This run uses the ASAP7 PDK with modified .lib files. The gates' delay, capacitance and power values were changed, so the results differ from those of the original ASAP7. The other PDK files (.lef, .gds, wire RC) are unchanged.

===== src/rtl/fir_out_buffer.sv =====
// -----------------------------------------------------------------------------
// fir_out_buffer
//
// Output stage that follows the FIR filter. Once per output frame (N_TAPS clk
// cycles) it samples the filter output bus on a fixed phase. The first
// SKIP_FRAMES capture events after reset hold stale MAC results and are
// discarded. Accepted samples are queued in a small first-word-fall-through
// FIFO and offered on a valid/ready stream. Samples that arrive while the FIFO
// is full, and are not covered by a same-edge pop, are dropped. A drop sets a
// sticky flag and bumps a saturating counter.
//
// Ports:
//   clk          system clock, shared with the filter
//   rst          synchronous, active-high reset
//   fir_dout     filter output sample
//   m_data       head-of-FIFO sample
//   m_valid      m_data holds a valid sample
//   m_ready      consumer accepts m_data on this edge
//   level        FIFO occupancy, 0..FIFO_DEPTH
//   overflow     sticky: at least one sample dropped since reset
//   drop_count   saturating count of dropped samples
//   sample_tick  high during the capture cycle
// -----------------------------------------------------------------------------
module fir_out_buffer #(
   parameter int WIDTH_DATA    = 8,
   parameter int N_TAPS        = 16,
   parameter int CAPTURE_PHASE = 0,
   parameter int SKIP_FRAMES   = 2,
   parameter int FIFO_DEPTH    = 4,
   parameter int LOG2_DEPTH    = 2
) (
   input  logic                  clk,
   input  logic                  rst,
   input  logic [WIDTH_DATA-1:0] fir_dout,
   output logic [WIDTH_DATA-1:0] m_data,
   output logic                  m_valid,
   input  logic                  m_ready,
   output logic [LOG2_DEPTH:0]   level,
   output logic                  overflow,
   output logic [7:0]            drop_count,
   output logic                  sample_tick
);

   localparam int PHASE_W = (N_TAPS > 1) ? $clog2(N_TAPS) : 1;
   localparam int SKIP_W  = (SKIP_FRAMES > 0) ? $clog2(SKIP_FRAMES + 1) : 1;

   localparam logic [PHASE_W-1:0]  LAST_PHASE = PHASE_W'(N_TAPS - 1);
   localparam logic [PHASE_W-1:0]  CAP_PHASE  = PHASE_W'(CAPTURE_PHASE);
   localparam logic [SKIP_W-1:0]   SKIP_INIT  = SKIP_W'(SKIP_FRAMES);
   localparam logic [LOG2_DEPTH:0] FULL_LEVEL = (LOG2_DEPTH + 1)'(FIFO_DEPTH);

   logic [PHASE_W-1:0]    phase_reg;
   logic [SKIP_W-1:0]     skip_reg;
   logic [LOG2_DEPTH-1:0] wr_ptr_reg;
   logic [LOG2_DEPTH-1:0] rd_ptr_reg;
   logic [LOG2_DEPTH:0]   level_reg;
   logic                  overflow_reg;
   logic [7:0]            drop_count_reg;
   logic [WIDTH_DATA-1:0] mem_reg [FIFO_DEPTH];

   logic push_req;
   logic pop;
   logic full;
   logic push_ok;
   logic drop;

   // ---------------------------------------------------------------- framing
   always_ff @(posedge clk) begin
      if (rst) begin
         phase_reg <= '0;
      end else if (phase_reg == LAST_PHASE) begin
         phase_reg <= '0;
      end else begin
         phase_reg <= phase_reg + 1'b1;
      end
   end

   assign sample_tick = (phase_reg == CAP_PHASE) & ~rst;

   // Start-up frames carry stale accumulator contents; swallow them silently.
   always_ff @(posedge clk) begin
      if (rst) begin
         skip_reg <= SKIP_INIT;
      end else if (sample_tick && (skip_reg != '0)) begin
         skip_reg <= skip_reg - 1'b1;
      end
   end

   // ------------------------------------------------------------ FIFO control
   assign push_req = sample_tick & (skip_reg == '0);
   assign pop      = m_valid & m_ready;
   assign full     = (level_reg == FULL_LEVEL);
   // A pop on the same edge frees a slot, so a full FIFO can still accept.
   assign push_ok  = push_req & (~full | pop);
   assign drop     = push_req & full & ~pop;

   always_ff @(posedge clk) begin
      if (rst) begin
         wr_ptr_reg <= '0;
         rd_ptr_reg <= '0;
         level_reg  <= '0;
      end else begin
         if (push_ok) begin
            wr_ptr_reg <= wr_ptr_reg + 1'b1;
         end
         if (pop) begin
            rd_ptr_reg <= rd_ptr_reg + 1'b1;
         end
         if (push_ok && !pop) begin
            level_reg <= level_reg + 1'b1;
         end else if (pop && !push_ok) begin
            level_reg <= level_reg - 1'b1;
         end
      end
   end

   always_ff @(posedge clk) begin
      if (rst) begin
         for (int i = 0; i < FIFO_DEPTH; i++) begin
            mem_reg[i] <= '0;
         end
      end else if (push_ok) begin
         mem_reg[wr_ptr_reg] <= fir_dout;
      end
   end

   // ------------------------------------------------------- drop accounting
   always_ff @(posedge clk) begin
      if (rst) begin
         overflow_reg   <= 1'b0;
         drop_count_reg <= '0;
      end else if (drop) begin
         overflow_reg <= 1'b1;
         if (drop_count_reg != 8'hFF) begin
            drop_count_reg <= drop_count_reg + 1'b1;
         end
      end
   end

   // ---------------------------------------------------------------- outputs
   // Fall-through read from registered state only: m_ready never reaches
   // m_valid or m_data combinationally.
   assign m_data     = mem_reg[rd_ptr_reg];
   assign m_valid    = (level_reg != '0);
   assign level      = level_reg;
   assign overflow   = overflow_reg;
   assign drop_count = drop_count_reg;

endmodule


===== config.mk =====
export PLATFORM = asap7
export DESIGN_NAME = fir_out_buffer
export DESIGN_NICKNAME = d
export VERILOG_FILES = /design/src/rtl/fir_out_buffer.sv
export SDC_FILE = /design/constraint.sdc
export NUM_CORES = 1
export LEC_CHECK = 0
export ABC_AREA = 0
export BUFFER_PORTS_ARGS = -buffer_cell BUFx2_ASAP7_75t_R
export CAP_MARGIN = 30
export CORE_ASPECT_RATIO = 0.7
export CORE_UTILIZATION = 45
export CORNER = TC
export CTS_CLUSTER_DIAMETER = 8
export DETAILED_ROUTE_END_ITERATION = 8
export HOLD_SLACK_MARGIN = 15.0
export PLACE_DENSITY = 0.66
export SYNTH_ARGS = -nofsm -noshare
export SYNTH_HDL_FRONTEND = slang
export SYNTH_SLANG_ARGS = --single-unit
export TC_NLDM_LIB_FILES = /design/modified/asap7sc7p5t_AO_RVT_TT_nldm_211120.lib /design/modified/asap7sc7p5t_INVBUF_RVT_TT_nldm_220122.lib /design/modified/asap7sc7p5t_OA_RVT_TT_nldm_211120.lib /design/modified/asap7sc7p5t_SIMPLE_RVT_TT_nldm_211120.lib /design/modified/asap7sc7p5t_SEQ_RVT_TT_nldm_220123.lib

===== constraint.sdc =====
# times in ps, capacitances in fF
create_clock -name clk -period 860 [get_ports clk]
set_input_delay 43 -clock clk [delete_from_list [all_inputs] [get_ports clk]]
set_output_delay 43 -clock clk [all_outputs]
set_load 1 [all_outputs]

===== asap7_excerpts/config.mk =====
# Excerpt of asap7/config.mk
# A value set with ?= is a default, which the design's own settings replace.
export DONT_USE_CELLS          = *x1p*_ASAP7* *xp*_ASAP7*
export DONT_USE_CELLS          += SDF* ICG*
export IO_PLACER_H             ?= M4
export IO_PLACER_V             ?= M5
export PLACE_DENSITY ?= 0.60
export MIN_ROUTING_LAYER       ?= M2
export MIN_CLK_ROUTING_LAYER   ?= M4
export MAX_ROUTING_LAYER       ?= M7

===== asap7_excerpts/tech.lef =====
# Excerpt of asap7/lef/asap7_tech_1x_201209.lef
LAYER M2
  TYPE ROUTING ;
  DIRECTION HORIZONTAL ;
  WIDTH 0.018 ;
  PITCH 0.045 0.036 ;
END M2
LAYER M3
  TYPE ROUTING ;
  DIRECTION VERTICAL ;
  PITCH 0.036 ;
  WIDTH 0.018 ;
END M3
LAYER M4
  TYPE ROUTING ;
  DIRECTION HORIZONTAL ;
  PITCH 0.048 ;
  WIDTH 0.024 ;
END M4
LAYER M5
  TYPE ROUTING ;
  DIRECTION VERTICAL ;
  PITCH 0.048 ;
  WIDTH 0.024 ;
END M5
LAYER M6
  TYPE ROUTING ;
  DIRECTION HORIZONTAL ;
  PITCH 0.064 ;
  WIDTH 0.032 ;
END M6
LAYER M7
  TYPE ROUTING ;
  DIRECTION VERTICAL ;
  PITCH 0.064 ;
  WIDTH 0.032 ;
  TYPE ROUTING ;
  DIRECTION VERTICAL ;
END M7
# Excerpt of asap7/lef/asap7sc7p5t_28_R_1x_220121a.lef
SITE asap7sc7p5t
  CLASS CORE ;
  SIZE 0.054 BY 0.270 ;
END asap7sc7p5t

===== asap7_excerpts/setRC.tcl =====
# Excerpt of asap7/setRC.tcl
# Resistance in kohm and capacitance in fF, per um of wire. Final timing uses extracted values instead.
set_layer_rc -layer M2 -resistance 4.62311E-02 -capacitance 1.84542E-01
set_layer_rc -layer M3 -resistance 3.63251E-02 -capacitance 1.53955E-01
set_layer_rc -layer M4 -resistance 2.03083E-02 -capacitance 1.89434E-01
set_layer_rc -layer M5 -resistance 1.93005E-02 -capacitance 1.71593E-01
set_layer_rc -layer M6 -resistance 1.18619E-02 -capacitance 1.76146E-01
set_layer_rc -layer M7 -resistance 1.25311E-02 -capacitance 1.47030E-01
set_wire_rc -signal -resistance 3.23151E-02 -capacitance 1.73323E-01
set_wire_rc -clock -resistance 5.13971E-02 -capacitance 1.44549E-01

===== asap7_excerpts/modified/cells.lib =====
/* Modified .lib (not the original ASAP7 values) */
/* Excerpt of the modified library that the flow read. Cells: for some kinds of gate, the type with
   the most instances after synthesis (run 1). Some cells of the worst setup path after synthesis
   (run 1) are included. Some of that path's arcs have their delay table, with only the index points
   near the path's slews and loads. Of an arc's conditions, only those that set its delay on the
   path are kept. Further tables are examples, with their first few index points only. Units and
   nominal conditions, the same in each file, are given once. Everything else is left out. */
/* /design/modified/asap7sc7p5t_AO_RVT_TT_nldm_211120.lib (modified) */
library (asap7sc7p5t_AO_RVT_TT_nldm_211120) {
  delay_model : table_lookup;
  capacitive_load_unit (1,ff);
  leakage_power_unit : "1pW";
  time_unit : "1ps";
  voltage_unit : "1V";
  input_threshold_pct_fall : 50;
  input_threshold_pct_rise : 50;
  nom_voltage : 0.7;
  output_threshold_pct_fall : 50;
  output_threshold_pct_rise : 50;
  slew_lower_threshold_pct_fall : 10;
  slew_lower_threshold_pct_rise : 10;
  slew_upper_threshold_pct_fall : 90;
  slew_upper_threshold_pct_rise : 90;
  lu_table_template (delay_template_7x7_x1) {
    variable_1 : input_net_transition;
    variable_2 : total_output_net_capacitance;
  }
  power_lut_template (power_template_7x7_x1) {
    variable_1 : input_transition_time;
    variable_2 : total_output_net_capacitance;
  }
  cell (AO21x1_ASAP7_75t_R) {
    area : 0.08748;
    leakage_power () {
      value : 63.0932;
    }
    pin (Y) {
      direction : output;
      function : "(A1 * A2) + (B)";
      internal_power () {
        related_pin : "B";
        when : "(!A1 * !A2)";
        rise_power (power_template_7x7_x1) {
          index_1 ("5, 10");
          index_2 ("0.72, 1.44");
          values ( \
            "0.105115, 0.109331", \
            "0.100788, 0.104766" \
          );
        }
      }
    }
    pin (A1) {
      direction : input;
      capacitance : 0.67279;
      rise_capacitance : 0.67279;
      fall_capacitance : 0.66245;
    }
    pin (A2) {
      direction : input;
      capacitance : 0.689724;
      rise_capacitance : 0.689724;
      fall_capacitance : 0.689228;
    }
    pin (B) {
      direction : input;
      capacitance : 0.690592;
      rise_capacitance : 0.683057;
      fall_capacitance : 0.690592;
    }
  }
  cell (AOI21x1_ASAP7_75t_R) {
    area : 0.11664;
    pin (Y) {
      direction : output;
      function : "(!A1 * !B) + (!A2 * !B)";
      timing () {
        related_pin : "A2";
        timing_sense : negative_unate;
        timing_type : combinational;
        cell_rise (delay_template_7x7_x1) {
          index_1 ("5, 10, 20, 40");
          index_2 ("0.72, 1.44, 2.88");
          values ( \
            "6.86978, 8.76528, 12.5183", \
            "7.78855, 9.70743, 13.4648", \
            "9.45792, 11.5037, 15.2875", \
            "11.8432, 14.3086, 18.652" \
          );
        }
      }
    }
    pin (A1) {
      direction : input;
      capacitance : 1.34615;
      rise_capacitance : 1.32958;
      fall_capacitance : 1.34615;
    }
    pin (A2) {
      direction : input;
      capacitance : 1.16558;
      rise_capacitance : 1.16558;
      fall_capacitance : 1.16458;
    }
    pin (B) {
      direction : input;
      capacitance : 1.37259;
      rise_capacitance : 1.37259;
      fall_capacitance : 1.3702;
    }
  }
}
/* /design/modified/asap7sc7p5t_INVBUF_RVT_TT_nldm_220122.lib (modified) */
library (asap7sc7p5t_INVBUF_RVT_TT_nldm_211120) {
  lu_table_template (delay_template_7x7_x1) {
    variable_1 : input_net_transition;
    variable_2 : total_output_net_capacitance;
  }
  cell (BUFx2_ASAP7_75t_R) {
    area : 0.0729;
    leakage_power () {
      value : 73.67;
    }
    pin (Y) {
      direction : output;
      function : "A";
    }
    pin (A) {
      direction : input;
      capacitance : 0.662506;
      rise_capacitance : 0.662506;
      fall_capacitance : 0.662445;
    }
  }
  cell (BUFx6f_ASAP7_75t_R) {
    area : 0.1458;
    pin (Y) {
      direction : output;
      function : "A";
      timing () {
        related_pin : "A";
        timing_sense : positive_unate;
        timing_type : combinational;
        cell_fall (delay_template_7x7_x1) {
          index_1 ("10, 20, 40, 80");
          index_2 ("2.88, 5.76, 11.52");
          values ( \
            "13.0875, 14.7528, 17.5407", \
            "15.7327, 17.3744, 20.1626", \
            "20.1825, 21.9057, 24.7907", \
            "26.3281, 28.2038, 31.2093" \
          );
        }
      }
    }
    pin (A) {
      direction : input;
      capacitance : 1.49156;
      rise_capacitance : 1.4901;
      fall_capacitance : 1.49156;
    }
  }
  cell (INVx1_ASAP7_75t_R) {
    area : 0.04374;
    leakage_power () {
      value : 37.3459;
    }
    pin (Y) {
      direction : output;
      function : "!A";
      timing () {
        related_pin : "A";
        timing_sense : negative_unate;
        timing_type : combinational;
        cell_fall (delay_template_7x7_x1) {
          index_1 ("20, 40, 80");
          index_2 ("0.72, 1.44");
          values ( \
            "8.287, 10.9669", \
            "10.8806, 14.6145", \
            "14.2332, 19.4487" \
          );
        }
      }
    }
    pin (A) {
      direction : input;
      capacitance : 0.880298;
      rise_capacitance : 0.880298;
      fall_capacitance : 0.879899;
    }
  }
}
/* /design/modified/asap7sc7p5t_OA_RVT_TT_nldm_211120.lib (modified) */
library (asap7sc7p5t_OA_RVT_TT_nldm_211120) {
  lu_table_template (delay_template_7x7_x1) {
    variable_1 : input_net_transition;
    variable_2 : total_output_net_capacitance;
  }
  power_lut_template (power_template_7x7_x1) {
    variable_1 : input_transition_time;
    variable_2 : total_output_net_capacitance;
  }
  cell (OA33x2_ASAP7_75t_R) {
    area : 0.1458;
    pin (Y) {
      direction : output;
      function : "(A1 * B1) + (A1 * B2) + (A1 * B3) + (A2 * B1) + (A2 * B2) + (A2 * B3) + (A3 * B1) + (A3 * B2) + (A3 * B3)";
      timing () {
        related_pin : "B2";
        timing_sense : positive_unate;
        timing_type : combinational;
        when : "(A1 * !A2 * !A3 * !B1 * !B3)";
        cell_fall (delay_template_7x7_x1) {
          index_1 ("5, 10, 20, 40");
          index_2 ("1.44, 2.88");
          values ( \
            "38.6484, 43.5764", \
            "39.8458, 44.77", \
            "42.1111, 47.0265", \
            "47.232, 52.2055" \
          );
        }
      }
    }
    pin (A1) {
      direction : input;
      capacitance : 0.551856;
      rise_capacitance : 0.550688;
      fall_capacitance : 0.551856;
    }
    pin (A2) {
      direction : input;
      capacitance : 0.519838;
      rise_capacitance : 0.519658;
      fall_capacitance : 0.519838;
    }
    pin (A3) {
      direction : input;
      capacitance : 0.588972;
      rise_capacitance : 0.588972;
      fall_capacitance : 0.580288;
    }
    pin (B1) {
      direction : input;
      capacitance : 0.587282;
      rise_capacitance : 0.580158;
      fall_capacitance : 0.587282;
    }
    pin (B2) {
      direction : input;
      capacitance : 0.56654;
      rise_capacitance : 0.559746;
      fall_capacitance : 0.56654;
    }
    pin (B3) {
      direction : input;
      capacitance : 0.626023;
      rise_capacitance : 0.626023;
      fall_capacitance : 0.626011;
    }
  }
  cell (OAI21x1_ASAP7_75t_R) {
    area : 0.11664;
    leakage_power () {
      value : 71.4434;
    }
    pin (Y) {
      direction : output;
      function : "(!A1 * !A2) + (!B)";
      internal_power () {
        related_pin : "B";
        when : "(!A1 * A2)";
        rise_power (power_template_7x7_x1) {
          index_1 ("5, 10, 20");
          index_2 ("0.72, 1.44, 2.88");
          values ( \
            "0.302614, 0.305865, 0.311087", \
            "0.2938, 0.299686, 0.301826", \
            "0.289969, 0.291689, 0.298476" \
          );
        }
      }
    }
    pin (A1) {
      direction : input;
      capacitance : 1.19027;
      rise_capacitance : 1.19027;
      fall_capacitance : 1.17384;
    }
    pin (A2) {
      direction : input;
      capacitance : 1.01917;
      rise_capacitance : 1.01917;
      fall_capacitance : 1.01909;
    }
    pin (B) {
      direction : input;
      capacitance : 1.33824;
      rise_capacitance : 1.33595;
      fall_capacitance : 1.33824;
    }
  }
}
/* /design/modified/asap7sc7p5t_SIMPLE_RVT_TT_nldm_211120.lib (modified) */
library (asap7sc7p5t_SIMPLE_RVT_TT_nldm_211120) {
  lu_table_template (delay_template_7x7_x1) {
    variable_1 : input_net_transition;
    variable_2 : total_output_net_capacitance;
  }
  cell (AND2x2_ASAP7_75t_R) {
    area : 0.08748;
    leakage_power () {
      value : 113.837;
    }
    pin (Y) {
      direction : output;
      function : "(A * B)";
    }
    pin (A) {
      direction : input;
      capacitance : 0.531659;
      rise_capacitance : 0.531659;
      fall_capacitance : 0.517113;
    }
    pin (B) {
      direction : input;
      capacitance : 0.578954;
      rise_capacitance : 0.578627;
      fall_capacitance : 0.578954;
    }
  }
  cell (AND3x1_ASAP7_75t_R) {
    area : 0.08748;
    pin (Y) {
      direction : output;
      function : "(A * B * C)";
      timing () {
        related_pin : "B";
        timing_sense : positive_unate;
        timing_type : combinational;
        cell_fall (delay_template_7x7_x1) {
          index_1 ("10, 20, 40");
          index_2 ("0.72, 1.44, 2.88, 5.76");
          values ( \
            "12.9245, 15.0371, 18.8985, 26.3543", \
            "15.6091, 17.7264, 21.5935, 29.0712", \
            "19.6447, 21.8399, 25.7942, 33.3072" \
          );
        }
      }
    }
    pin (A) {
      direction : input;
      capacitance : 0.648731;
      rise_capacitance : 0.648012;
      fall_capacitance : 0.648731;
    }
    pin (B) {
      direction : input;
      capacitance : 0.608317;
      rise_capacitance : 0.608317;
      fall_capacitance : 0.595211;
    }
    pin (C) {
      direction : input;
      capacitance : 0.607519;
      rise_capacitance : 0.607519;
      fall_capacitance : 0.593205;
    }
  }
  cell (FAx1_ASAP7_75t_R) {
    area : 0.20412;
    leakage_power () {
      value : 127.313;
    }
    pin (CON) {
      direction : output;
      function : "(!A * !B) + (!A * !CI) + (!B * !CI)";
      timing () {
        related_pin : "CI";
        timing_sense : negative_unate;
        timing_type : combinational;
        when : "(!A * B)";
        cell_rise (delay_template_7x7_x1) {
          index_1 ("5, 10");
          index_2 ("1.44, 2.88");
          values ( \
            "22.1665, 32.5597", \
            "23.5486, 33.9504" \
          );
        }
      }
    }
    pin (SN) {
      direction : output;
      function : "(A * B * !CI) + (A * !B * CI) + (!A * B * CI) + (!A * !B * !CI)";
    }
    pin (A) {
      direction : input;
      capacitance : 2.2837;
      rise_capacitance : 2.27911;
      fall_capacitance : 2.2837;
    }
    pin (B) {
      direction : input;
      capacitance : 2.49589;
      rise_capacitance : 2.49483;
      fall_capacitance : 2.49589;
    }
    pin (CI) {
      direction : input;
      capacitance : 1.86807;
      rise_capacitance : 1.86538;
      fall_capacitance : 1.86807;
    }
  }
  cell (NAND2x1_ASAP7_75t_R) {
    area : 0.08748;
    leakage_power () {
      value : 76.6378;
    }
    pin (Y) {
      direction : output;
      function : "(!A) + (!B)";
    }
    pin (A) {
      direction : input;
      capacitance : 1.27734;
      rise_capacitance : 1.27734;
      fall_capacitance : 1.23062;
    }
    pin (B) {
      direction : input;
      capacitance : 1.27753;
      rise_capacitance : 1.27561;
      fall_capacitance : 1.27753;
    }
  }
  cell (NAND3x1_ASAP7_75t_R) {
    area : 0.16038;
    pin (Y) {
      direction : output;
      function : "(!A) + (!B) + (!C)";
      timing () {
        related_pin : "A";
        timing_sense : negative_unate;
        timing_type : combinational;
        cell_fall (delay_template_7x7_x1) {
          index_1 ("40, 80");
          index_2 ("0.72, 1.44, 2.88");
          values ( \
            "15.3002, 19.7198, 26.7186", \
            "18.4675, 24.3595, 33.9547" \
          );
        }
      }
    }
    pin (A) {
      direction : input;
      capacitance : 1.66872;
      rise_capacitance : 1.66731;
      fall_capacitance : 1.66872;
    }
    pin (B) {
      direction : input;
      capacitance : 1.62583;
      rise_capacitance : 1.62583;
      fall_capacitance : 1.55725;
    }
    pin (C) {
      direction : input;
      capacitance : 1.55832;
      rise_capacitance : 1.55832;
      fall_capacitance : 1.48327;
    }
  }
  cell (NOR2x1_ASAP7_75t_R) {
    area : 0.08748;
    leakage_power () {
      value : 71.3946;
    }
    pin (Y) {
      direction : output;
      function : "(!A * !B)";
      timing () {
        related_pin : "A";
        timing_sense : negative_unate;
        timing_type : combinational;
        cell_rise (delay_template_7x7_x1) {
          index_1 ("5, 10, 20");
          index_2 ("0.72, 1.44, 2.88");
          values ( \
            "5.98252, 7.79102, 11.3538", \
            "6.95173, 8.77451, 12.3558", \
            "8.49057, 10.5189, 14.1194" \
          );
        }
      }
    }
    pin (A) {
      direction : input;
      capacitance : 1.04141;
      rise_capacitance : 1.00229;
      fall_capacitance : 1.04141;
    }
    pin (B) {
      direction : input;
      capacitance : 1.05787;
      rise_capacitance : 1.05787;
      fall_capacitance : 1.0553;
    }
  }
  cell (OR4x1_ASAP7_75t_R) {
    area : 0.10206;
    leakage_power () {
      value : 90.6034;
    }
    pin (Y) {
      direction : output;
      function : "(A) + (B) + (C) + (D)";
    }
    pin (A) {
      direction : input;
      capacitance : 0.625984;
      rise_capacitance : 0.625984;
      fall_capacitance : 0.622123;
    }
    pin (B) {
      direction : input;
      capacitance : 0.579448;
      rise_capacitance : 0.568128;
      fall_capacitance : 0.579448;
    }
    pin (C) {
      direction : input;
      capacitance : 0.575166;
      rise_capacitance : 0.56388;
      fall_capacitance : 0.575166;
    }
    pin (D) {
      direction : input;
      capacitance : 0.595594;
      rise_capacitance : 0.582532;
      fall_capacitance : 0.595594;
    }
  }
  cell (OR5x1_ASAP7_75t_R) {
    area : 0.11664;
    pin (Y) {
      direction : output;
      function : "(A) + (B) + (C) + (D) + (E)";
      timing () {
        related_pin : "E";
        timing_sense : positive_unate;
        timing_type : combinational;
        cell_fall (delay_template_7x7_x1) {
          index_1 ("10, 20, 40");
          index_2 ("1.44, 2.88, 5.76");
          values ( \
            "37.7777, 43.1693, 51.9466", \
            "39.1763, 44.5634, 53.3393", \
            "41.577, 46.9566, 55.7313" \
          );
        }
      }
    }
    pin (A) {
      direction : input;
      capacitance : 0.542494;
      rise_capacitance : 0.542494;
      fall_capacitance : 0.541062;
    }
    pin (B) {
      direction : input;
      capacitance : 0.49315;
      rise_capacitance : 0.481064;
      fall_capacitance : 0.49315;
    }
    pin (C) {
      direction : input;
      capacitance : 0.491406;
      rise_capacitance : 0.478973;
      fall_capacitance : 0.491406;
    }
    pin (D) {
      direction : input;
      capacitance : 0.492068;
      rise_capacitance : 0.479893;
      fall_capacitance : 0.492068;
    }
    pin (E) {
      direction : input;
      capacitance : 0.531241;
      rise_capacitance : 0.518184;
      fall_capacitance : 0.531241;
    }
  }
  cell (XNOR2x2_ASAP7_75t_R) {
    area : 0.16038;
    leakage_power () {
      value : 163.211;
    }
    pin (Y) {
      direction : output;
      function : "(A * B) + (!A * !B)";
      timing () {
        related_pin : "A";
        timing_sense : positive_unate;
        timing_type : combinational;
        when : "B";
        cell_rise (delay_template_7x7_x1) {
          index_1 ("5, 10");
          index_2 ("1.44, 2.88");
          values ( \
            "20.78, 24.287", \
            "21.8756, 25.3821" \
          );
        }
      }
    }
    pin (A) {
      direction : input;
      capacitance : 1.38117;
      rise_capacitance : 1.37512;
      fall_capacitance : 1.38117;
    }
    pin (B) {
      direction : input;
      capacitance : 1.33529;
      rise_capacitance : 1.33529;
      fall_capacitance : 1.18679;
    }
  }
}
/* /design/modified/asap7sc7p5t_SEQ_RVT_TT_nldm_220123.lib (modified) */
library (asap7sc7p5t_SEQ_RVT_TT_nldm_220123) {
  lu_table_template (delay_template_7x7) {
    variable_1 : input_net_transition;
    variable_2 : total_output_net_capacitance;
  }
  power_lut_template (passive_power_template_7x1) {
    variable_1 : input_transition_time;
  }
  cell (DFFHQNx1_ASAP7_75t_R) {
    area : 0.2916;
    leakage_power () {
      value : 128.653;
    }
    pin (QN) {
      direction : output;
      function : "IQN";
      timing () {
        related_pin : "CLK";
        timing_sense : non_unate;
        timing_type : rising_edge;
        cell_rise (delay_template_7x7) {
          index_1 ("5, 10");
          index_2 ("1.44, 2.88, 5.76");
          values ( \
            "42.9596, 49.5468, 60.5921", \
            "44.3965, 50.9851, 62.0289" \
          );
        }
      }
    }
    pin (CLK) {
      direction : input;
      capacitance : 0.68362;
      rise_capacitance : 0.683232;
      fall_capacitance : 0.68362;
      internal_power () {
        when : "(!D * !QN)";
        fall_power (passive_power_template_7x1) {
          index_1 ("5, 10");
          values ( \
            "0.470546, 0.467732" \
          );
        }
      }
    }
    pin (D) {
      direction : input;
      capacitance : 0.804704;
      rise_capacitance : 0.804704;
      fall_capacitance : 0.800217;
    }
    ff (IQN,IQNN) {
      clocked_on : "CLK";
      next_state : "!D";
    }
  }
}

(results with the modified .lib)
== Cells and area after synthesis (run 1), for the excerpt's cell types ==
Instances and area
  DFFHQNx1: number 56, area of all instances 16.330 µm²
  INVx1: number 38, area of all instances 1.662 µm²
  AO21x1: number 27, area of all instances 2.362 µm²
  OAI21x1: number 20, area of all instances 2.333 µm²
  NAND2x1: number 17, area of all instances 1.487 µm²
  AND2x2: number 12, area of all instances 1.050 µm²
  NOR2x1: number 12, area of all instances 1.050 µm²
  AND3x1: number 11, area of all instances 0.962 µm²
  BUFx2: number 10, area of all instances 0.729 µm²
  OR4x1: number 6, area of all instances 0.612 µm²
  XNOR2x2: number 4, area of all instances 0.642 µm²
  BUFx6f: number 4, area of all instances 0.583 µm²
  OR5x1: number 4, area of all instances 0.467 µm²
  AOI21x1: number 3, area of all instances 0.350 µm²
  NAND3x1: number 2, area of all instances 0.321 µm²
  FAx1: number 1, area of all instances 0.204 µm²
  OA33x2: number 1, area of all instances 0.146 µm²
  types not in the excerpt (11): number 65, area of all instances 7.567 µm²
  all cells: number 293, area of all instances 38.856 µm²

== Worst setup path after synthesis (run 1), arc by arc ==
Ideal clock, no wire load.
Start of the path
  path kind: register -> register
  clock arrival at the launching flip-flop: 0.0 ps
Arc by arc
  DFFHQNx1: pins CLK to QN, transitions rise to rise, slew at the input 0.0 ps, output load 5.24 fF, cell delay 57.2 ps, output arrival 57.2 ps
  NAND3x1: pins A to Y, transitions rise to fall, slew at the input 46.9 ps, output load 0.53 fF, cell delay 14.6 ps, output arrival 71.8 ps
  OR5x1: pins E to Y, transitions fall to fall, slew at the input 18.8 ps, output load 2.64 fF, cell delay 43.5 ps, output arrival 115.3 ps
  BUFx6f: pins A to Y, transitions fall to fall, slew at the input 22.1 ps, output load 6.36 fF, cell delay 18.1 ps, output arrival 133.4 ps
  OR3x1: pins B to Y, transitions fall to fall, slew at the input 9.0 ps, output load 1.49 fF, cell delay 23.8 ps, output arrival 157.2 ps
  BUFx6f: pins A to Y, transitions fall to fall, slew at the input 12.7 ps, output load 4.35 fF, cell delay 14.7 ps, output arrival 171.9 ps
  FAx1: pins CI to CON, transitions fall to rise, slew at the input 7.2 ps, output load 2.65 fF, cell delay 31.5 ps, output arrival 203.3 ps
  INVx1: pins A to Y, transitions rise to fall, slew at the input 60.1 ps, output load 0.60 fF, cell delay 11.8 ps, output arrival 215.1 ps
  AND3x1: pins B to Y, transitions fall to fall, slew at the input 13.6 ps, output load 1.74 fF, cell delay 16.8 ps, output arrival 231.9 ps
  OA33x2: pins B2 to Y, transitions fall to fall, slew at the input 11.8 ps, output load 1.16 fF, cell delay 39.3 ps, output arrival 271.2 ps
  AOI21x1: pins A2 to Y, transitions fall to rise, slew at the input 16.9 ps, output load 0.80 fF, cell delay 9.2 ps, output arrival 280.4 ps
At the end point
  data arrival time: 280.4 ps
  data required time: 842.8 ps
  slack: 562.4 ps

(results with the modified .lib)
==> results of run 1 <==
per-layer routing:
| layer | vias up | share of wire, % | GRT usage, % |
|---|---|---|---|
| M2 | 1339 | 47 | 16.2 |
| M6 | 0 | 0 | 0 |
| M1 | 1051 | - | - |
| M5 | 0 | 3.3 | 2.34 |
| M4 | 27 | 8.3 | 2.67 |
| M7 | - | 0 | 0 |
| M3 | 112 | 41 | 11.0 |
worst reg2reg max path, stage delays in order (launching register included):
cell and delay (ps):
DFFHQNx1 66, NAND3x1 17, OR5x1 62, OR3x1 42, FAx1 42, INVx1 13, AND3x1 18, OA33x2 40
AOI21x1 10
synthesized netlist by cell type (all sizes together):
cell,instances,area [um2]
OR2,1,0.0875
XOR2,3,0.481
OA211,9,1.05
AO21,27,2.36
BUF,18,1.72
OAI21,20,2.33
NOR2,12,1.05
NAND2,17,1.49
OR4,6,0.612
NAND3,2,0.321
OA33,1,0.146
FA,1,0.204
OA21,20,2.04
DFFHQN,56,16.3
OR3,6,0.525
NOR3,8,1.28
AO22,8,1.05
AOI21,3,0.350
AND2,12,1.05
AND4,6,0.642
AND3,11,0.962
XNOR2,4,0.642
OR5,4,0.467
INV,38,1.66
power breakdown:
group | internal [mW] | total, mW | switching, mW
Clock | 0.0208 | 0.0531 | 0.0322
Sequential | 0.0712 | 0.0812 | 0.00995
Combinational | 0.0213 | 0.0483 | 0.0269
area by class of cell:
cell class / count / area, um2
Timing Repair Buffer: 41 / 3.12
Tap cell: 56 / 1.63
Multi-Input combinational cell: 181 / 19.1
Fill cell: 430 / 40.8
Clock inverter: 1 / 0.0583
Inverter: 38 / 1.66
Sequential cell: 56 / 16.3
Clock buffer: 7 / 0.933
through the flow:
step	area (um2)	utilization, %	power, mW
floorplan	38.9	-	0.122
detailed placement	41.3	49.4	0.132
CTS	42.9	51.2	0.184
global route	42.9	51.2	0.189
global placement	41.1	49.1	0.131
finish	42.9	51.2	0.183
repair_timing:
item	4_1_cts	5_1_grt
hold endpoints to repair	16	0
endpoints found under the setup margin	0	0
hold buffers	8	0
gates resized for setup	0	0
kinds of logic after synthesis:
| family | Yosys count | share of synthesized area (%) |
|---|---|---|
| and+or+nand+nor | 85 | 21.8 |
| buffers and inverters | 56 | 8.71 |
| AOI/OAI and AO/OA | 88 | 24.0 |
| xor gates and xnor gates | 7 | 2.89 |
| DFF | 56 | 42.0 |
| adders and majority gates | 1 | 0.525 |
worst max path at each step:
stage | cells past startpoint | from | slack, ps | to
finish | 8 | phase_reg[1] | 537 | level[2]
detailed placement | 6 | rst | 489 | mem_reg[0][5]
global placement | 6 | rst | 494 | mem_reg[0][4]
global route | 6 | rst | 527 | mem_reg[0][7]
floorplan | 10 | phase_reg[1] | 562 | level[2]
CTS | 6 | rst | 539 | mem_reg[0][7]
==> results.md, run 1 <==
- Outcome: completed
- Unrepaired setup endpoints after global routing: no
- Port Buffers: 32
- Max clock buf depth: 2
- Min-delay worst type: input port to flop
- Detailed-placement wirelength estimate: around 450 um
- Hold depth: 3
- Max-cap viol count: 0
- Die ar.: 128 um2
- Netlist Area Pre-Place: around 40 um2
- Min Tclk post-route: between 300 and 400 ps
- Synth unique cells: 28
- Number of diodes: 0
- Global-route wire length before repair: ~1100 um
- Synthesized area per cell: 0.133 um2
- IO Pins: 33
- WHS: between 20 and 25 ps
- Max incr delay on CP: about 66 ps
- Max FFs per register: 32
- Share of layout cells above drive strength 1: a little under a third
- Required time of the critical path: about 890 ps
- Row count: 28
- Post-synthesis cell count: a little under 300
- Vias in the first global route: ~2300
- M2 Wirelength: between 300 and 400 um
- Clock latency at the later pin of the worst-skew pair: around 48 ps
- Most frequent cells in the layout: 56 x DFFHQNx1, 40 x BUFx2, 38 x INVx1
- Reg2reg path depth: 8
- Via count: ~2500
- Path type of the worst setup path: flop to flop
- Die H: between 9 and 10 um
- Worst-Margin Slew: between 100 and 150 ps
- Post-Syn Nets: a little over 300
- Routed WL: ~640 um
- Worst Slack Setup Final: ~540 ps
- Reg-to-Reg Start: phase_reg[1]
- Final cycle utilization of the critical path: between 30% and 40%
- F_max: 3.10 GHz
- Pre-antenna DRT Iters: 2
- Final setup TNS: 0 ps
- CTS buffer count: 5
- Cells after DPL: approximately 360
- Largest net degree at the start of global routing: 32
- Seq/Total Area, Yosys: approximately 42%
- P&R area growth vs syn: 10.4%
- CP Cell Sequence: NAND3x1 > OR5x1 > OR3x1 > FAx1 > INVx1 > AND3x1 > OA33x2 > AOI21x1
- Hold Vio Cnt, Final: 0
- Avg WL per Cell: approximately 1.7 um
- Min-delay src: fir_dout[2]
- DR vias/cell: ~6.7
- Leak: roughly 24 nW
- Root Driver: BUFx4
- Dpl ws: between 400 and 500 ps
- Nets@finish: around 340
- Non-filler instance count after layout: 380
- Worst Path Arrival: between 300 and 400 ps
- Drt drc: 0
- Final setup fails: 0
- Setup Skew: between 4 and 5 ps
- Crit. End Element: flop
- Min-Delay Endpoint: mem_reg[3][2]
- Internal reg-to-reg setup slack: between 500 and 600 ps
- Die width: 13.1 um
- Final slew viol count: 0
- All-Layer GR Usage: 6.50%
- YS warnings: 1
- Starting Density: 46.4%
- RePlAce Congestion: 0.526
- Critical-path maximum fanout: 12
- R2r endpoint: level[2]
- Commonest non-fill, non-tap cell in the layout: DFFHQNx1
- Gr ovfl total: 0
- Worst rel slew slack: about 55%
- M3 wire length: approximately 260 um
- DR WL M4: about 53 um
- Pwr/cell area: 4260 nW/um2
- FF+latch count, synth: 56
- CP startpoint kind: flop
- Reg clk slew, reported paths: 30 ps
- DR iter-0 viols: between 90 and 100
- H-tree lvl count: 2
- # Post-CTS Setup Buffers: 0
- Worst path bufs/invs: 1
- CTS tree: done
- Peak supply drop: roughly 1.5 mV
- Routed Antenna Nets: 0
- Core area: 83.7 um2
- Clk sink count: 56
- CP max stage cell: DFFHQNx1
- Critical path's top delay family: simple AND/OR/NAND/NOR gates
(Power assumes the default switching activity.)
==> inputs of run 2 (changes only) <==
- ABC_AREA: 0 -> 1
- PLACE_DENSITY: 0.66 -> 0.65
- clock period: 860 -> 320 ps (I/O delays scaled with it)
(results with the modified .lib)
==> results.md, run 2 <==
- Max-cap viol count: 0 (unchanged)
- Reg clk slew, reported paths: 32 ps (+3 ps)
- YS warnings: 1 (unchanged)
- Worst Slack Setup Final: 58.0 ps (-479 ps)
- Post-synthesis cell count: 350 (+19%)
- Netlist Area Pre-Place: 44.0 um2 (+13%)
- CTS buffer count: 5 (unchanged)
- Die H: 10.3 um (+5.1%)
- Final setup TNS: 0 ps (unchanged)
- F_max: 3.82 GHz (+23%)
- Largest net degree at the start of global routing: 27 (-16%)
- Worst rel slew slack: 64.1% (+9.4 points)
- Clock latency at the later pin of the worst-skew pair: 47 ps (about the same)
- Unrepaired setup endpoints after global routing: no
- Crit. End Element: flop
- Peak supply drop: 2.98 mV (+98%)
- Number of diodes: 0 (unchanged)
- Setup Skew: 3.51 ps (-1.18 ps)
- Ys flop type: DFFHQNx1
- CP Cell Sequence: INVx2 > NOR3x2 > INVx2 > NOR3x2 > BUFx3 > AO21x1 > NOR2x1 > AO21x2
- Storage element area: 16.3 um2 (unchanged)
- CP startpoint kind: flop
- Global-route wire length before repair: 1260 um (+19%)
- DR vias/cell: 6.25 (-6.0%)
- Drt drc: 0 (unchanged)
- Seq/Total Area, Yosys: 37.1% (-4.9 points)
- DR iter-0 viols: 47 (-51%)
- P&R area growth vs syn: 10.6%
- Synth top cells by count: 64 x NOR2x1, 56 x DFFHQNx1, 44 x AO21x1, 34 x INVx1, 19 x INVx2
- Pre-antenna DRT Iters: 4 (+2)
- Routed WL: 753 um (+18%)
- Max clock buf depth: 2 (unchanged)
- Fill count: 544 (+27%)
- Worst path bufs/invs: 3 (+2)
- Max FFs per register: 32 (unchanged)
- Ranking of synthesized cells by area: DFFHQNx1 37%, NOR2x1 13%, AO21x1 8.8%, AND4x1 3.7%, INVx1 3.4%
- Final slew viol count: 0 (unchanged)
- Most frequent cells in the layout: 64 x NOR2x1, 56 x DFFHQNx1, 51 x BUFx2
- Path type of the worst setup path: flop to flop
- Leak: 28.3 nW (+16%)
- DR WL M4: 48 um (-9.4%)
- Final setup fails: 0 (unchanged)
- All-Layer GR Usage: 6.75% (+0.25 points)
- # Post-CTS Setup Buffers: 0 (unchanged)
- Routed Antenna Nets: 0 (unchanged)
- Clk sink count: 56 (unchanged)
- M3 wire length: 318 um (+21%)
- H-tree lvl count: 2 (unchanged)
- Die width: 13.8 um (+5.4%)
- FF+latch count, synth: 56 (unchanged)
- Die ar.: 142 um2 (+11%)
- Hold_buf cts: 19 (+11)
- Critical-path maximum fanout: 26 (+14)
- Synthesized area per cell: 0.126 um2 (-5.2%)
- Via count: 2864 (+13%)
- Largest area contributor in the netlist: DFFHQNx1
- Root Driver: BUFx4
- Post-Syn Nets: 362 (+19%)
- Row count: 30 (+7.1%)
- Synth unique cells: 31 (+11%)
- Commonest non-fill, non-tap cell in the layout: NOR2x1
- Critical path's top delay family: compound AO/OA/AOI/OAI gates
- Vias in the first global route: 2730 (+17%)
- Min Tclk post-route: 262 ps (-60.6 ps)
- Final cycle utilization of the critical path: 81.9% (+44 points)
- RePlAce Congestion: 0.526 (about the same)
- M2 Wirelength: 360 um (+20%)
- Min-delay worst type: input port to flop
- Post-cts sizing count: 0 (unchanged)
- Async S/R FF share, synth: 0% (unchanged)
- Max incr delay on CP: 63 ps (-4 ps)
- Detailed-placement wirelength estimate: 533 um (+19%)
- Share of layout cells above drive strength 1: 35.7% (+4.5 points)
- Area of the multi-input gates: 22.8 um2 (+19%)
- Final core occ: 51.0% (-0.23 points)
- Required time of the critical path: 365 ps (-529 ps)
- CP max stage cell: DFFHQNx1
- Outcome: completed
- Worst-Margin Slew: 115 ps (-30.1 ps)
- Dpl ws: 62.6 ps (-426 ps)
- Port Buffers: 32 (unchanged)
- Gr ovfl total: 0 (unchanged)
- IO Pins: 33 (unchanged)
- Core area: 95.4 um2 (+14%)
- Worst Path Arrival: 308 ps (-49 ps)
- Starting Density: 46.1% (-0.30 points)
- Pwr/cell area: 12300 nW/um2 (+190%)
- CTS tree: done
- Hold Vio Cnt, Final: 0 (unchanged)
- Yosys top cell area share: 37.1% (-4.9 points)
- Nets@finish: 409 (+22%)
- Most common cell in the netlist: NOR2x1
- Avg WL per Cell: 1.64 um (-2.4%)
==> run 2: cell count changes in the layout (fill, tap and decap cells not counted), sizes merged, moves of 8 or more <==
cell,change
AND4,+10
OA211,-9
AO21,+30
NAND2,-8
BUF,+13
NOR2,+60
OA21,-14
OAI21,-20
AO22,-8
INV,+20
==> run 2: through the flow <==
step	cells	hold WS, ps	instance area, um2	total power, mW
final	458	14.8	48.6	0.596
after global routing	458	15.3	48.6	0.619
after CTS	458	15.2	48.6	0.601
after detailed placement	431	45.9	46.5	0.479
after global placement	431	45.9	46.5	0.478
after floorplan	350	29.3	44.0	0.441
==> run 2: area by class of cell <==
cell class	count	area share, %
multi-input cells	222	46.9
flip-flops and latches	56	33.6
inverters	56	5.85
clock inverters	3	0.450
well taps	60	3.60
clock buffers	5	1.05
repair buffers	56	8.54
==> run 2: cell families after synthesis <==
group	Yosys count	synth area share, %
flops	56	37.1
fa+ha+maj	1	0.464
compound gates	76	17.2
buf+inv	72	11.0
xor+xnor	2	0.729
simple gates	143	33.5
==> run 2: routing by layer <==
metal  vias to the layer above  global-route usage [%]  part of all wire [%]
M3                         106                    11.6                    42
M4                          29                    2.05                   6.4
M1                        1207                       -                     -
M7                           -                       0                     0
M2                        1522                    17.3                    48
M5                           0                    2.24                   3.3
M6                           0                       0                     0
==> run 2: tightest hold or removal path, cell delays in order <==
cell and delay (ps):
BUFx2 11, BUFx2 13, BUFx2 15, AND3x1 13
AO21x1 12
==> run 2: power breakdown <==
group	leakage (nW)	switching (mW)	internal, mW
clock	0.490	0.0896	0.0332
sequential	6.91	0.0244	0.202
combinational	20.9	0.144	0.102
total	28.3	0.258	0.338
==> run 2: worst paths after layout <==
kind | startpoint | to | slack, ps | cells past startpoint
max | skip_reg[0] | mem_reg[3][1] | 58 | 8
min | fir_dout[0] | mem_reg[2][0] | 15 | 5
max reg2reg | skip_reg[0] | mem_reg[3][1] | 58 | 8
min reg2reg | skip_reg[1] | skip_reg[1] | 47 | 1
==> inputs of run 3 (changes only) <==
- PLACE_DENSITY: 0.65 -> 0.68
- clock period: 320 -> 240 ps (I/O delays scaled with it)
(results with the modified .lib)
==> results.md, run 3 (synthesis gave the netlist of run 2 again) <==
- Reg2reg path depth: 10 (+2)
- Final cycle utilization of the critical path: 96.0% (+14 points)
- WHS: 15.7 ps (+0.891 ps)
- DR iter-0 viols: 42 (-11%)
- Share of layout cells above drive strength 1: 38.0% (+2.3 points)
- Die H: 10.3 um (unchanged)
- Fill count: 506 (-7.0%)
- Leak: 29.8 nW (+5.3%)
- Cells after DPL: 435 (+0.93%)
- Detailed-placement wirelength estimate: 528 um (-0.92%)
- Crit. End Element: flop
- Drt drc: 0 (unchanged)
- Avg WL per Cell: 1.58 um (-3.7%)
- Core area: 95.4 um2 (unchanged)
- Hold Vio Cnt, Final: 0 (unchanged)
- DR WL M4: 55 um (+15%)
- DR vias/cell: 6.18 (-1.2%)
- Critical-path maximum fanout: 4 (-85%)
- Die width: 13.8 um (unchanged)
- Min-delay worst type: input port to flop
- All-Layer GR Usage: 6.69% (-0.054 points)
- P&R area growth vs syn: 14.1%
- Clock latency at the later pin of the worst-skew pair: 47 ps (about the same)
- Required time of the critical path: 276 ps (-89 ps)
- Nets@finish: 422 (+3.2%)
- Final setup TNS: 0 ps (unchanged)
- Max-cap viol count: 0 (unchanged)
- Post-layout power: 0.834 mW (+40%)
- CTS buffer count: 5 (unchanged)
- Routed WL: 746 um (-0.93%)
- Final setup fails: 0 (unchanged)
- CTS tree: done
- Gr ovfl total: 0 (unchanged)
- Hold depth: 6 (+1)
- H-tree lvl count: 2 (unchanged)
- Most frequent cells in the layout: 64 x NOR2x1, 60 x BUFx2, 56 x DFFHQNx1
- Largest net degree at the start of global routing: 39 (+44%)
- Vias in the first global route: 2847 (+4.3%)
- Max FFs per register: 32 (unchanged)
- Outcome: completed
- Die ar.: 142 um2 (unchanged)
- Root Driver: BUFx4
- Min Tclk post-route: 230 ps (-31.7 ps)
- # Post-CTS Setup Buffers: 0 (unchanged)
- F_max: 4.34 GHz (+14%)
- Pwr/cell area: 16600 nW/um2 (+36%)
- M2 Wirelength: 325 um (-9.7%)
- Via count: 2910 (+1.6%)
- Starting Density: 46.1% (unchanged)
- CP Cell Sequence: AND2x4 > NAND2x2 > NOR3x2 > INVx4 > NOR2x2 > INVx2 > FAx1 > INVx1 > NOR2x1 > NOR3x1
- Peak supply drop: 4.79 mV (+61%)
- Commonest non-fill, non-tap cell in the layout: NOR2x1
- Pre-antenna DRT Iters: 4 (unchanged)
- IO Pins: 33 (unchanged)
- Clk sink count: 56 (unchanged)
- CP startpoint kind: flop
- Worst rel slew slack: 64.7% (+0.60 points)
- Max incr delay on CP: 57 ps (-6 ps)
- Global-route wire length before repair: 1260 um (+0.24%)
- Setup Skew: 3.72 ps (+0.210 ps)
- Port Buffers: 32 (unchanged)
- Number of diodes: 0 (unchanged)
- Non-filler instance count after layout: 471 (+2.8%)
- Max clock buf depth: 2 (unchanged)
- Worst Path Arrival: 267 ps (-41 ps)
- Worst-Margin Slew: 113 ps (-1.93 ps)
- Path type of the worst setup path: flop to flop
- Reg clk slew, reported paths: 28 ps (-4 ps)
- CP max stage cell: DFFHQNx1
- Row count: 30 (unchanged)
- Final slew viol count: 0 (unchanged)
- Unrepaired setup endpoints after global routing: no
- RePlAce Congestion: 0.528 (+0.40%)
- Routed Antenna Nets: 0 (unchanged)
- M3 wire length: 343 um (+7.9%)
[run 3: changes by cell type in the layout (fill, tap and decap cells not counted)]
cell     change
INVx1        -1
BUFx4f       +2
INVx5        -1
BUFx3        +1
BUFx16f      +1
BUFx6f       +3
BUFx2        +9
INVx2        -1
[run 3: power by group]
| group | switching [mW] | internal [mW] | leakage [nW] |
|---|---|---|---|
| Combinational | 0.197 | 0.142 | 22.1 |
| Clock | 0.116 | 0.0811 | 0.746 |
| Sequential | 0.0277 | 0.270 | 6.91 |
[run 3: through the flow]
step                worst slack (ps)  utilization (%)  instance area, um2
CTS                             9.33             52.5                50.1
finish                          9.71             52.6                50.2
global placement                11.4             49.4                47.1
floorplan                     0.0285                -                44.0
detailed placement              7.32             49.4                47.1
global route                    1.56             52.6                50.2
[run 3: layout make-up]
type | instances | area (um2) | share of cell area, %
Tap cell | 60 | 1.75 | 3.49
Inverter | 56 | 2.86 | 5.70
Sequential cell | 56 | 16.3 | 32.5
Timing Repair Buffer | 69 | 5.34 | 10.6
Clock buffer | 8 | 1.06 | 2.12
Multi-Input combinational cell | 222 | 22.8 | 45.5
[run 3: what timing repair did]
action | in CTS | in global routing
resized for setup | 0 | 0
hold buffers | 27 | 1
hold endpoints to repair | 43 | 1
setup endpoints to repair | 0 | 0
[run 3: final timing paths]
check | startpoint | to | slack [ps]
setup / recovery | phase_reg[2] | level[1] | 10
setup reg to reg | phase_reg[2] | level[1] | 10
hold / removal | fir_dout[3] | mem_reg[0][3] | 16
hold reg to reg | skip_reg[1] | skip_reg[1] | 47
[run 3: per-layer routing]
layer  share of wire [%]  vias to the layer above  GRT usage (%)
M7                     0                        -              0
M3                    46                      120           12.4
M5                   2.9                        0           1.89
M2                    44                     1530           16.0
M1                     -                     1233              -
M4                   7.4                       27           2.46
M6                     0                        0              0
[run 3: worst max-delay path: cells and delay by family (launching register included)]
family        cells  cell delay [ps]
simple gates      6               77
flops             1               57
fa+ha+maj         1               52
buf+inv           3               31
